`config.mk`:
```
export PLATFORM = asap7
export DESIGN_NAME = validation_arbiter
export DESIGN_NICKNAME = d
export VERILOG_FILES = /design/src/rtl/validation_arbiter_pkg.sv /design/src/rtl/standard_hash_validator.sv /design/src/rtl/validation_arbiter_rr_arbiter.sv /design/src/rtl/validation_arbiter.sv
export SDC_FILE = /design/constraint.sdc
export NUM_CORES = 1
export LEC_CHECK = 0
export ABC_CLOCK_PERIOD_IN_PS = 1930
export BUFFER_PORTS_ARGS = -buffer_cell BUFx2_ASAP7_75t_R
export CAP_MARGIN = 40
export CORE_AREA = 0.8 0.8 40.9 41.1
export CORNER = TC
export CTS_CLUSTER_DIAMETER = 10
export DETAILED_ROUTE_END_ITERATION = 8
export DIE_AREA = 0 0 41.7 41.9
export SETUP_SLACK_MARGIN = 5.0
export SLEW_MARGIN = 20
export SYNTH_ARGS = -nofsm -noshare
export SYNTH_HDL_FRONTEND = slang
export SYNTH_SLANG_ARGS = --single-unit
```
`constraint.sdc`:
```
# times in ps, capacitances in fF
create_clock -name clk -period 1930 [get_ports clk]
set_input_delay 193 -clock clk [delete_from_list [all_inputs] [get_ports clk]]
set_output_delay 193 -clock clk [all_outputs]
set_load 5 [all_outputs]
```
`src/rtl/validation_arbiter_pkg.sv`:
```
// Shared types and constants for the validation arbiter slice.
// Latency: n/a (types, constants and a pure function only).
// Backpressure: n/a.
package validation_arbiter_pkg;

   localparam int HASH_W = 256;
   localparam int DIFF_W = 32;

   typedef enum logic [1:0] {
      IDLE  = 2'd0,
      RUN   = 2'd1,
      FOUND = 2'd2
   } state_t;

   // Hashes arrive little-endian; the first byte on the bus is the least
   // significant byte of the numeric value compared against the target.
   function automatic logic [HASH_W-1:0] byte_rev(input logic [HASH_W-1:0] h);
      logic [HASH_W-1:0] r;
      r = '0;
      for (int b = 0; b < HASH_W/8; b++) begin
         r[b*8 +: 8] = h[(HASH_W/8-1-b)*8 +: 8];
      end
      return r;
   endfunction

endpackage

```
`src/rtl/standard_hash_validator.sv`:
```
// Compares a hash against a compact difficulty target: value(hash) < mantissa << 8*(exp-3).
// Latency: 1 cycle, result registered on the rising edge after the hash is presented.
// Backpressure: none; accepts a new hash every cycle.
module standard_hash_validator
   import validation_arbiter_pkg::*;
(
   input  logic              clk,
   input  logic              rst,
   input  logic [HASH_W-1:0] hash,
   input  logic [DIFF_W-1:0] difficulty,
   output logic              ok
);

   // Target is built in a field wide enough for the largest exponent that
   // still fits the mantissa; anything larger overflows 2^256 and always passes.
   localparam int EXT_W = HASH_W + 32;

   logic [7:0]       exp_b;
   logic [23:0]      mant;
   int               exp_i;
   logic [EXT_W-1:0] mant_ext;
   logic [EXT_W-1:0] target;
   logic [EXT_W-1:0] hash_ext;
   logic             huge;
   logic             pass;

   // Difficulty word is stored little-endian: exponent in the low byte,
   // mantissa bytes following in ascending significance order reversed.
   assign exp_b    = difficulty[7:0];
   assign mant     = {difficulty[15:8], difficulty[23:16], difficulty[31:24]};
   assign exp_i    = int'(exp_b);
   assign mant_ext = {{(EXT_W-24){1'b0}}, mant};
   assign hash_ext = {32'b0, byte_rev(hash)};

   // Expand the compact target and compare strictly-less.
   always_comb begin
      target = '0;
      huge   = 1'b0;
      if (exp_i < 3) begin
         target = mant_ext >> (8 * (3 - exp_i));
      end else if (exp_i <= 36) begin
         target = mant_ext << (8 * (exp_i - 3));
      end else begin
         huge = (mant != 24'd0);
      end
      pass = huge || (hash_ext < target);
   end

   // Register the verdict so it lines up with the sideband pipeline.
   always_ff @(posedge clk or posedge rst) begin
      if (rst) begin
         ok <= 1'b0;
      end else begin
         ok <= pass;
      end
   end

endmodule

```
`src/rtl/validation_arbiter_rr_arbiter.sv`:
```
// Round-robin grant among N requesters, search begins one past the last grant.
// Latency: grant is combinational from req and the stored pointer; pointer updates on grant.
// Backpressure: grants nothing while en is low; at most one grant per cycle.
module rr_arbiter #(
   parameter  int N     = 4,
   localparam int IDX_W = $clog2(N)
) (
   input  logic             clk,
   input  logic             rst,
   input  logic             en,
   input  logic [N-1:0]     req,
   output logic [N-1:0]     grant,
   output logic [IDX_W-1:0] grant_idx
);

   localparam logic [IDX_W-1:0] LAST_RST = IDX_W'(N - 1);

   logic [IDX_W-1:0] last;
   logic             hit;
   int               idx;
   logic [IDX_W-1:0] idx_l;

   // Scan from last+1 with wrap; first active request wins.
   always_comb begin
      grant     = '0;
      grant_idx = '0;
      hit       = 1'b0;
      idx       = 0;
      idx_l     = '0;
      for (int k = 1; k <= N; k++) begin
         idx   = (int'(last) + k) % N;
         idx_l = idx[IDX_W-1:0];
         if (en && !hit && req[idx_l]) begin
            hit          = 1'b1;
            grant[idx_l] = 1'b1;
            grant_idx    = idx_l;
         end
      end
   end

   // Remember the most recent winner; reset points at the top index so
   // requester 0 is searched first.
   always_ff @(posedge clk or posedge rst) begin
      if (rst) begin
         last <= LAST_RST;
      end else if (hit) begin
         last <= grant_idx;
      end
   end

endmodule

```
`src/rtl/validation_arbiter.sv`:
```
// Arbitrates hash requesters into one shared validator and latches the first passing nonce.
// Latency: grant combinational; verdict 1 cycle after transfer; found asserts on the following edge.
// Backpressure: req_ready per requester, one-hot or zero, only while searching. Optional: VALIDATION_ARBITER_STATS_EN adds hash_count.
module validation_arbiter
   import validation_arbiter_pkg::*;
#(
   parameter  int NUM_REQ = 4,
   parameter  int NONCE_W = 32,
   localparam int ID_W    = $clog2(NUM_REQ)
) (
   input  logic                       clk,
   input  logic                       rst,
   input  logic                       start,
   input  logic                       abort,
   input  logic                       clear,
   input  logic [DIFF_W-1:0]          difficulty,
   input  logic [NUM_REQ-1:0]         req_valid,
   output logic [NUM_REQ-1:0]         req_ready,
   input  logic [NUM_REQ*HASH_W-1:0]  req_hash,
   input  logic [NUM_REQ*NONCE_W-1:0] req_nonce,
   output logic                       busy,
   output logic                       found,
   output logic [NONCE_W-1:0]         found_nonce,
`ifdef VALIDATION_ARBITER_STATS_EN
   output logic [31:0]                hash_count,
`endif
   output logic [ID_W-1:0]            found_id
);

   state_t              state;
   state_t              state_nxt;
   logic [DIFF_W-1:0]   diff_q;
   logic [NUM_REQ-1:0]  grant;
   logic [ID_W-1:0]     grant_idx;
   logic [HASH_W-1:0]   sel_hash;
   logic [NONCE_W-1:0]  sel_nonce;
   logic                pipe_vld;
   logic [NONCE_W-1:0]  pipe_nonce;
   logic [ID_W-1:0]     pipe_id;
   logic                val_ok;
   logic                start_ok;
   logic                run_en;

   assign run_en    = (state == RUN);
   assign start_ok  = (state == IDLE) && start && !abort;
   assign req_ready = grant;
   assign busy      = (state != IDLE);
   assign found     = (state == FOUND);

   rr_arbiter #(.N(NUM_REQ)) u_rr (
      .clk       (clk),
      .rst       (rst),
      .en        (run_en),
      .req       (req_valid),
      .grant     (grant),
      .grant_idx (grant_idx)
   );

   // Route the granted requester's hash and nonce; zero when nothing transfers.
   always_comb begin
      sel_hash  = '0;
      sel_nonce = '0;
      for (int i = 0; i < NUM_REQ; i++) begin
         if (grant[i]) begin
            sel_hash  = req_hash[i*HASH_W +: HASH_W];
            sel_nonce = req_nonce[i*NONCE_W +: NONCE_W];
         end
      end
   end

   standard_hash_validator u_val (
      .clk        (clk),
      .rst        (rst),
      .hash       (sel_hash),
      .difficulty (diff_q),
      .ok         (val_ok)
   );

   // Next-state: abort beats a success or a clear arriving in the same cycle.
   always_comb begin
      state_nxt = state;
      case (state)
         IDLE: begin
            if (start_ok) state_nxt = RUN;
         end
         RUN: begin
            if (abort)                  state_nxt = IDLE;
            else if (pipe_vld && val_ok) state_nxt = FOUND;
         end
         FOUND: begin
            if (abort || clear) state_nxt = IDLE;
         end
         default: state_nxt = IDLE;
      endcase
   end

   // State register.
   always_ff @(posedge clk or posedge rst) begin
      if (rst) begin
         state <= IDLE;
      end else begin
         state <= state_nxt;
      end
   end

   // Difficulty is only sampled when a search is actually accepted.
   always_ff @(posedge clk or posedge rst) begin
      if (rst) begin
         diff_q <= '0;
      end else if (start_ok) begin
         diff_q <= difficulty;
      end
   end

   // Sideband pipeline alongside the validator; a transfer made while the
   // search is ending (success or abort) is consumed but never marked valid.
   always_ff @(posedge clk or posedge rst) begin
      if (rst) begin
         pipe_vld   <= 1'b0;
         pipe_nonce <= '0;
         pipe_id    <= '0;
      end else begin
         pipe_vld <= (|grant) && (state_nxt == RUN);
         if (|grant) begin
            pipe_nonce <= sel_nonce;
            pipe_id    <= grant_idx;
         end
      end
   end

   // Capture the winner on the RUN to FOUND transition and hold it.
   always_ff @(posedge clk or posedge rst) begin
      if (rst) begin
         found_nonce <= '0;
         found_id    <= '0;
      end else if (run_en && (state_nxt == FOUND)) begin
         found_nonce <= pipe_nonce;
         found_id    <= pipe_id;
      end
   end

`ifdef VALIDATION_ARBITER_STATS_EN
   // Count verdicts seen while searching; sticks at all-ones.
   always_ff @(posedge clk or posedge rst) begin
      if (rst) begin
         hash_count <= '0;
      end else if (start_ok) begin
         hash_count <= '0;
      end else if (run_en && pipe_vld && (hash_count != 32'hFFFF_FFFF)) begin
         hash_count <= hash_count + 32'd1;
      end
   end
`endif

endmodule
```
==> results of run 1 <==
sequential cells by signal, summed over array words and instances, names as in the netlist:
name,count
state,2
u_rr.last,2
pipe_nonce,32
diff_q,32
pipe_vld,1
found_id,2
u_val.ok,1
pipe_id,2
found_nonce,32
cells in the final DEF, fill, tap and decap left out, types with 28 or more instances in the layout:
cell type,netlist,layout
NOR2x1,70,70
INVx1,155,154
BUFx2,269,1232
DFFASRHQNx1,106,106
AND2x2,83,83
TIEHIx1,1,106
AND3x1,85,85
OAI22x1,31,31
AOI22x1,52,52
AO31x2,28,28
NAND2x1,215,215
OA21x2,225,225
AND4x1,79,79
OA31x2,428,428
XOR2x2,31,31
AO221x1,106,106
AND5x1,39,39
OR3x1,152,152
AOI21x1,28,28
BUFx3,57,30
OA211x2,45,45
OAI21x1,49,49
OA22x2,48,48
OR2x2,110,110
AO22x1,303,303
XNOR2x2,33,33
OR4x1,137,137
AO21x1,105,103
power groups by stage:
| stage | logic [mW] | registers [mW] | clock network (mW) |
|---|---|---|---|
| floorplan | 1.34 | 0.126 | 0 |
| global placement | 1.62 | 0.144 | 0 |
| detailed placement | 1.63 | 0.144 | 0 |
| CTS | 1.64 | 0.142 | 0.0463 |
| global route | 1.72 | 0.145 | 0.0484 |
| finish | 1.67 | 0.143 | 0.0452 |
final timing paths:
kind,start,to,slack (ps),cells past startpoint
min in group asynchronous,rst,pipe_nonce[21],164,2
max in group asynchronous,rst,pipe_nonce[22],1596,4
hold / removal,pipe_id[1],pipe_id[1],59,1
hold reg to reg,pipe_id[1],pipe_id[1],59,1
setup reg to reg,u_rr.last[0],u_val.ok,831,19
setup / recovery,u_rr.last[0],u_val.ok,831,19
worst register-to-register path, stage delays in order, from the launching register on:
cell and delay (ps):
DFFASRHQNx1 136, INVx1 82, AO21x1 46, AOI22x1 42
AND5x1 53, BUFx6f 45, OR3x1 93, BUFx3 89
BUFx6f 70, BUFx24 61, AO22x1 85, OR4x1 22
OA211x2 27, AND5x1 45, AND3x1 36, AND5x1 45
AND4x1 39, AND4x1 42, NOR2x1 14, AO21x1 22
per-layer routing:
| metal | vias to the layer above | track usage (%) | wire length (um) |
|---|---|---|---|
| M7 | - | 0.0979 | 17 |
| M6 | 16 | 0 | 6 |
| M5 | 30 | 6.60 | 1800 |
| M4 | 935 | 9.83 | 3920 |
| M3 | 4464 | 27.4 | 9920 |
| M2 | 24500 | 31.3 | 7840 |
| M1 | 15100 | - | - |
final cells by class:
cell class / instances / area, um^2 / share of cell area, %
timing repair buffer: 1294 / 102 / 19.9
multi-input combinational: 2649 / 346 / 67.4
inverter: 157 / 6.93 / 1.35
clock inverter: 5 / 0.583 / 0.114
clock buffer: 10 / 1.75 / 0.341
tap: 373 / 10.9 / 2.12
tie: 106 / 4.64 / 0.904
sequential: 106 / 40.2 / 7.83
metrics by stage:
| stage | instance area, um^2 | utilization, % | std cells | power, mW | hold slack [ps] |
|---|---|---|---|---|---|
| global placement | 503 | 31.2 | 4666 | 1.76 | 59.3 |
| detailed placement | 505 | 31.3 | 4671 | 1.78 | 59.7 |
| finish | 513 | 31.8 | 4700 | 1.86 | 59.4 |
| floorplan | 427 | - | 3380 | 1.47 | 57.2 |
| global route | 513 | 31.8 | 4700 | 1.91 | 60.6 |
| CTS | 507 | 31.5 | 4686 | 1.83 | 59.3 |
cells by family (layout without fill, tap and decap cells):
family,after synthesis,count (layout),synth area share [%]
AOI/OAI and AO/OA,1541,1541,55.9
buffers and inverters,519,1466,8.64
other,1,106,0.0103
xor gates and xnor gates,64,64,2.43
adders and majority gates,20,20,0.621
and+or+nand+nor,1024,1024,22.9
DFF,106,106,9.51
==> flow_summary.yaml, run 1 <==
power_and_ir_drop:
  seqPwrFrac_pct: 7.7
  cellLeakagePower_nw: 440
  powerDensity_nw_per_um2: 3620
  p_sw_uw: 940
  switching_share_pct: 50.7
  clockPowerShare_pct: 2.4
  p_int_uw: 915
  ir_drop_v: 0.000958
  p_comb_share_pct: 89.8
placed_design:
  gp_congestion: 0.662
  port_buffers: 1232
  hpwl_mm: 19.5
  dp_slack_ps: 857
yosys:
  ys_async_sr_fraction_pct: 100
  ys_seq_elements: 106
  yosys.area.top_type: "OA31x2"
  yosysSeqAreaShare_pct: 9.51
  ys_warn_count: 1
  ys_top_cells_by_count: "OA31x2 (428), AO22x1 (303), BUFx2 (269)"
  syn_avg_cell_area_um2: 0.129
  syn_inst: 3275
  yosysMostFrequentCell: "OA31x2"
  syn_area_um2: 423
  synth_ff_type: "DFFASRHQNx1"
  synth_area_leaders: "OA31x2 (22%), DFFASRHQNx1 (9.5%), AO22x1 (9.4%), OA21x2 (5.4%), BUFx2 (4.6%)"
  synth_top_area_share_pct: 22.1
  synthDistinctLibCells: 50
floorplanning:
  core_area_um2: 1610
  floorplan.rows: 149
  dieWidth_um: 41.7
  pin_count: 1233
  start_util_pct: 26.2
  dieArea_um2: 1750
  die_h_um: 41.9
routing:
  viasPerCell: 9.58
  post_drt_wl_per_cell_um: 5.00
  wirelength_mm: 23.5
  vias: 45000
  ant_nets: 0
  drc: 0
  drt-initial-drc-count: 1248
  drtPass1Iterations: 6
critical_path:
  cp_common_cell: "AND5x1"
  worst_path_max_delay_cell: "DFFASRHQNx1"
  worst-setup-path-type: "flop to flop"
  cp.required_ps: 1988
  crit_buf_inv: 5
  cp-end-kind: "flop"
  crit_fanout: 67
  path_cells: "INVx1, AO21x1, AOI22x1, AND5x1, BUFx6f, OR3x1, BUFx3, BUFx6f, BUFx24, AO22x1, OR4x1, OA211x2, AND5x1, AND3x1, AND5x1, AND4x1, AND4x1, NOR2x1, AO21x1"
  start_kind: "flop"
  cp_data_arrival_time_ps: 1157
  critPathMaxStageDelay_ps: 136
  cp_top_family: "simple AND/OR/NAND/NOR gates"
timing:
  tns_ps: 0
  slew_headroom_pct: 14.5
  period_share_pct: 56.9
  slew_violations: 0
  final_hold_viol_count: 0
  rsz0062_at_grt: "false"
  fin_skew_ps: 6.96
  max_freq_ghz: 0.910
  tightestPinTransition_ps: 274
  fin_crit_ps: 1099
  setup_viol: 0
  setup_ws_ps: 831
global_route:
  grt.overflow.total: 0
  grt_util_all_layers_pct: 15.2
  grt_pass1_vias: 38600
  grt_pass1_wl_mm: 30.3
  grt_max_degree: 146
clock_network:
  cts_tree: "built"
  htree_levels: 3
  cts_max_path_buffers: 2
  insertion_delay_ps: 62
  clkSinkCount: 106
  cts_buffers: 9
  ctsResizeCount: 0
  cts_setup_buffers: 0
  cts_root_buffer: "BUFx8"
  clk_pin_slew_worst_paths_ps: 22
  ctsHoldBuffers: 0
cells_and_area:
  synthToLayoutAreaGrowth_pct: 21.4
  drive_above_1_share_pct: 55.7
  fin_nets: 5516
  fillCellCount: 7750
  antenna_cells: 0
hold_path:
  min_path_type: "flop to flop"
status:
  outcome: "finished clean"
job:
  maxCapViolCount: 0
No activity file was read; power rests on OpenSTA's default activity.
==> run 2, diff against run 1 <==
--- a/config.mk
+++ b/config.mk
@@ -5,14 +5,15 @@
 export SDC_FILE = /design/constraint.sdc
 export NUM_CORES = 1
 export LEC_CHECK = 0
-export ABC_CLOCK_PERIOD_IN_PS = 1930
+export ABC_AREA = 1
+export ABC_CLOCK_PERIOD_IN_PS = 924
 export BUFFER_PORTS_ARGS = -buffer_cell BUFx2_ASAP7_75t_R
 export CAP_MARGIN = 40
-export CORE_AREA = 0.8 0.8 40.9 41.1
+export CORE_AREA = 0.8 0.8 41.6 41.8
 export CORNER = TC
 export CTS_CLUSTER_DIAMETER = 10
 export DETAILED_ROUTE_END_ITERATION = 8
-export DIE_AREA = 0 0 41.7 41.9
+export DIE_AREA = 0 0 42.4 42.6
 export SETUP_SLACK_MARGIN = 5.0
 export SLEW_MARGIN = 20
 export SYNTH_ARGS = -nofsm -noshare
==> constraint.sdc (replaced) <==
# times in ps, capacitances in fF
create_clock -name clk -period 924 [get_ports clk]
set_input_delay 92.4 -clock clk [delete_from_list [all_inputs] [get_ports clk]]
set_output_delay 92.4 -clock clk [all_outputs]
set_load 5 [all_outputs]
==> run 2 against run 1 <==
  * Area after synthesis up 19%
  * Wire length rose by 4.8%
  * Combinational power grew to 2.8 times the previous value
  * Cell count increased by 39%
  * Die area grew 3.4%
  * Worst hold slack got worse by 12 ps
  * Global-route usage rose by 0.43 points
  * Clock power increased by 110%
  * Fmax rose by 31%
  * Power rose to 2.7 times the previous value
  * Critical endpoint unchanged
==> flow_summary.yaml, run 2 <==
power_and_ir_drop:
  clockPowerShare_pct: 1.9
  p_int_mw: 1.95
  cellLeakagePower_nw: 504
  powerDensity_nw_per_um2: 8260
  ir_drop_v: 0.00235
  p_sw_mw: 3.06
  seqPwrFrac_pct: 5.5
  switching_share_pct: 61.0
  p_comb_share_pct: 92.6
critical_path:
  worst-setup-path-type: "flop to flop"
  cp-end-kind: "flop"
  start_kind: "flop"
  crit_fanout: 49
  cp.required_ps: 967
  cp_data_arrival_time_ps: 883
clock_network:
  cts_setup_buffers: 0
  ctsHoldBuffers: 0
  ctsResizeCount: 0
  insertion_delay_ps: 62
  htree_levels: 3
  cts_root_buffer: "BUFx8"
  clkSinkCount: 106
  cts_buffers: 9
  clk_pin_slew_worst_paths_ps: 26
  cts_tree: "built"
  cts_max_path_buffers: 2
routing:
  wirelength_mm: 24.6
  ant_nets: 0
  drtPass1Iterations: 6
  viasPerCell: 7.90
  drc: 0
  post_drt_wl_per_cell_um: 3.78
  vias: 51500
  drt-initial-drc-count: 747
floorplanning:
  die_h_um: 42.6
  dieWidth_um: 42.4
  floorplan.rows: 151
  pin_count: 1233
  core_area_um2: 1660
  dieArea_um2: 1810
  start_util_pct: 30.3
cells_and_area:
  drive_above_1_share_pct: 26.6
  top_regs: "diff_q x32, found_nonce x32, pipe_nonce x32"
  final_cell_mix: "BUFx2 (1232), INVx1 (950), NAND2x1 (709)"
  fin_nets: 7330
  fin_area_um2: 607
  antenna_cells: 0
  layout_commonest_cell: "BUFx2"
  fillCellCount: 8928
  synthToLayoutAreaGrowth_pct: 20.4
global_route:
  grt_util_all_layers_pct: 15.6
  grt.overflow.total: 0
  grt_pass1_wl_mm: 32.5
  grt_pass1_vias: 45400
  grt_max_degree: 84
timing:
  final_hold_viol_count: 0
  setup_viol: 0
  max_freq_ghz: 1.19
  slew_violations: 0
  finalHoldWorstSlack_ps: 47.4
  slew_headroom_pct: 23.1
  fin_crit_ps: 840
  period_share_pct: 90.9
  fin_skew_ps: 5.11
  rsz0062_at_grt: "false"
  tns_ps: 0
  tightestPinTransition_ps: 246
yosys:
  syn_avg_cell_area_um2: 0.102
  yosys.area.top_type: "AOI21x1"
  synth_area_leaders: "AOI21x1 (12%), NAND2x1 (12%), NOR2x1 (9.5%), INVx1 (8.3%), AOI22x1 (8.0%)"
  syn_area_um2: 504
  synthDistinctLibCells: 39
  yosysSeqAreaShare_pct: 7.97
  synth_top_area_share_pct: 12.3
  ys_seq_elements: 106
  synth_ff_type: "DFFASRHQNx1"
  syn_inst: 4953
  yosysMostFrequentCell: "INVx1"
  ys_warn_count: 1
  ys_top_cells_by_count: "INVx1 (955), NAND2x1 (709), NOR2x1 (548)"
  ys_async_sr_fraction_pct: 100
hold_path:
  min_path_type: "input pin to flop"
job:
  maxCapViolCount: 0
placed_design:
  gp_congestion: 0.638
  hpwl_mm: 21.4
  port_buffers: 1232
  dpl-instance-area_um2: 600
status:
  outcome: "finished clean"
==> run 2: worst max-delay path, stage by stage, from the launching register on <==
cell	delay, ps
DFFASRHQNx1	97
BUFx3	66
AND2x2	42
INVx1	34
AO21x1	28
OAI21x1	14
NAND2x1	23
NOR2x1	25
NAND2x1	26
INVx3	57
BUFx6f	58
NAND2x1	39
OAI21x1	21
NAND2x1	19
NOR2x1	20
NAND2x1	26
NOR2x1	37
NAND3x1	27
NOR2x1	20
NAND2x1	25
NOR2x1	22
NAND2x1	16
NAND2x1	12
OAI21x1	13
==> run 2: metrics by stage <==
stage                     utilization, %  power (mW)  worst slack [ps]  cells
final                               36.5        5.01              83.7   6520
after global routing                36.5        5.19              70.0   6520
after CTS                           36.3        4.95               116   6511
after detailed placement            36.1        4.85               114   6495
after global placement              36.0        4.81               118   6490
after floorplan                        -        4.06               270   5058
==> run 2: power by group through the flow <==
stage | Combinational (mW) | Clock (mW) | Sequential [mW]
after floorplan | 3.80 | 0 | 0.260
after global placement | 4.54 | 0 | 0.276
after detailed placement | 4.57 | 0 | 0.276
after CTS | 4.58 | 0.0985 | 0.273
after global routing | 4.81 | 0.102 | 0.277
final | 4.64 | 0.0966 | 0.274
==> run 2: final timing paths <==
check / slack, ps / cells after the start / endpoint / from
setup / recovery: 84 / 23 / u_val.ok / diff_q[0]
max in group asynchronous: 714 / 4 / diff_q[7] / rst
hold / removal: 47 / 2 / diff_q[8] / difficulty[8]
min in group asynchronous: 48 / 2 / pipe_nonce[27] / rst
hold reg to reg: 63 / 2 / found_nonce[5] / pipe_nonce[5]
setup reg to reg: 84 / 23 / u_val.ok / diff_q[0]
==> run 2: area by class of cell <==
| type | count | area, um^2 | share of cell area (%) |
|---|---|---|---|
| multi-input cells | 3599 | 400 | 65.8 |
| clock inverters | 7 | 1.22 | 0.202 |
| flip-flops and latches | 106 | 40.2 | 6.62 |
| repair buffers | 1355 | 107 | 17.6 |
| well taps | 378 | 11.0 | 1.82 |
| tie cells | 106 | 4.64 | 0.764 |
| clock buffers | 9 | 1.57 | 0.259 |
| inverters | 960 | 42.2 | 6.96 |
==> run 2: metal layers <==
| layer | part of all wire (%) | track usage [%] | wire length (um) |
|---|---|---|---|
| M7 | 0 | 0 | 0 |
| M4 | 15 | 8.05 | 3690 |
| M3 | 43 | 28.7 | 10500 |
| M6 | 0 | 0 | 0 |
| M2 | 36 | 34.1 | 8760 |
| M5 | 6.9 | 6.08 | 1690 |
==> run 2: logic make-up (layout without fill, tap and decap cells) <==
family                   Yosys count  after routing  share of synthesized area (%)
AND/OR/NAND/NOR                 1909           1909                           37.6
AO/OA/AOI/OAI                   1570           1570                           37.9
buffers and inverters           1247           2331                           12.8
XOR/XNOR                         108            108                           3.43
flip-flops                       106            106                           7.97
adder cells (fa/ha/maj)           12             12                          0.312
other                              1            106                        0.00867
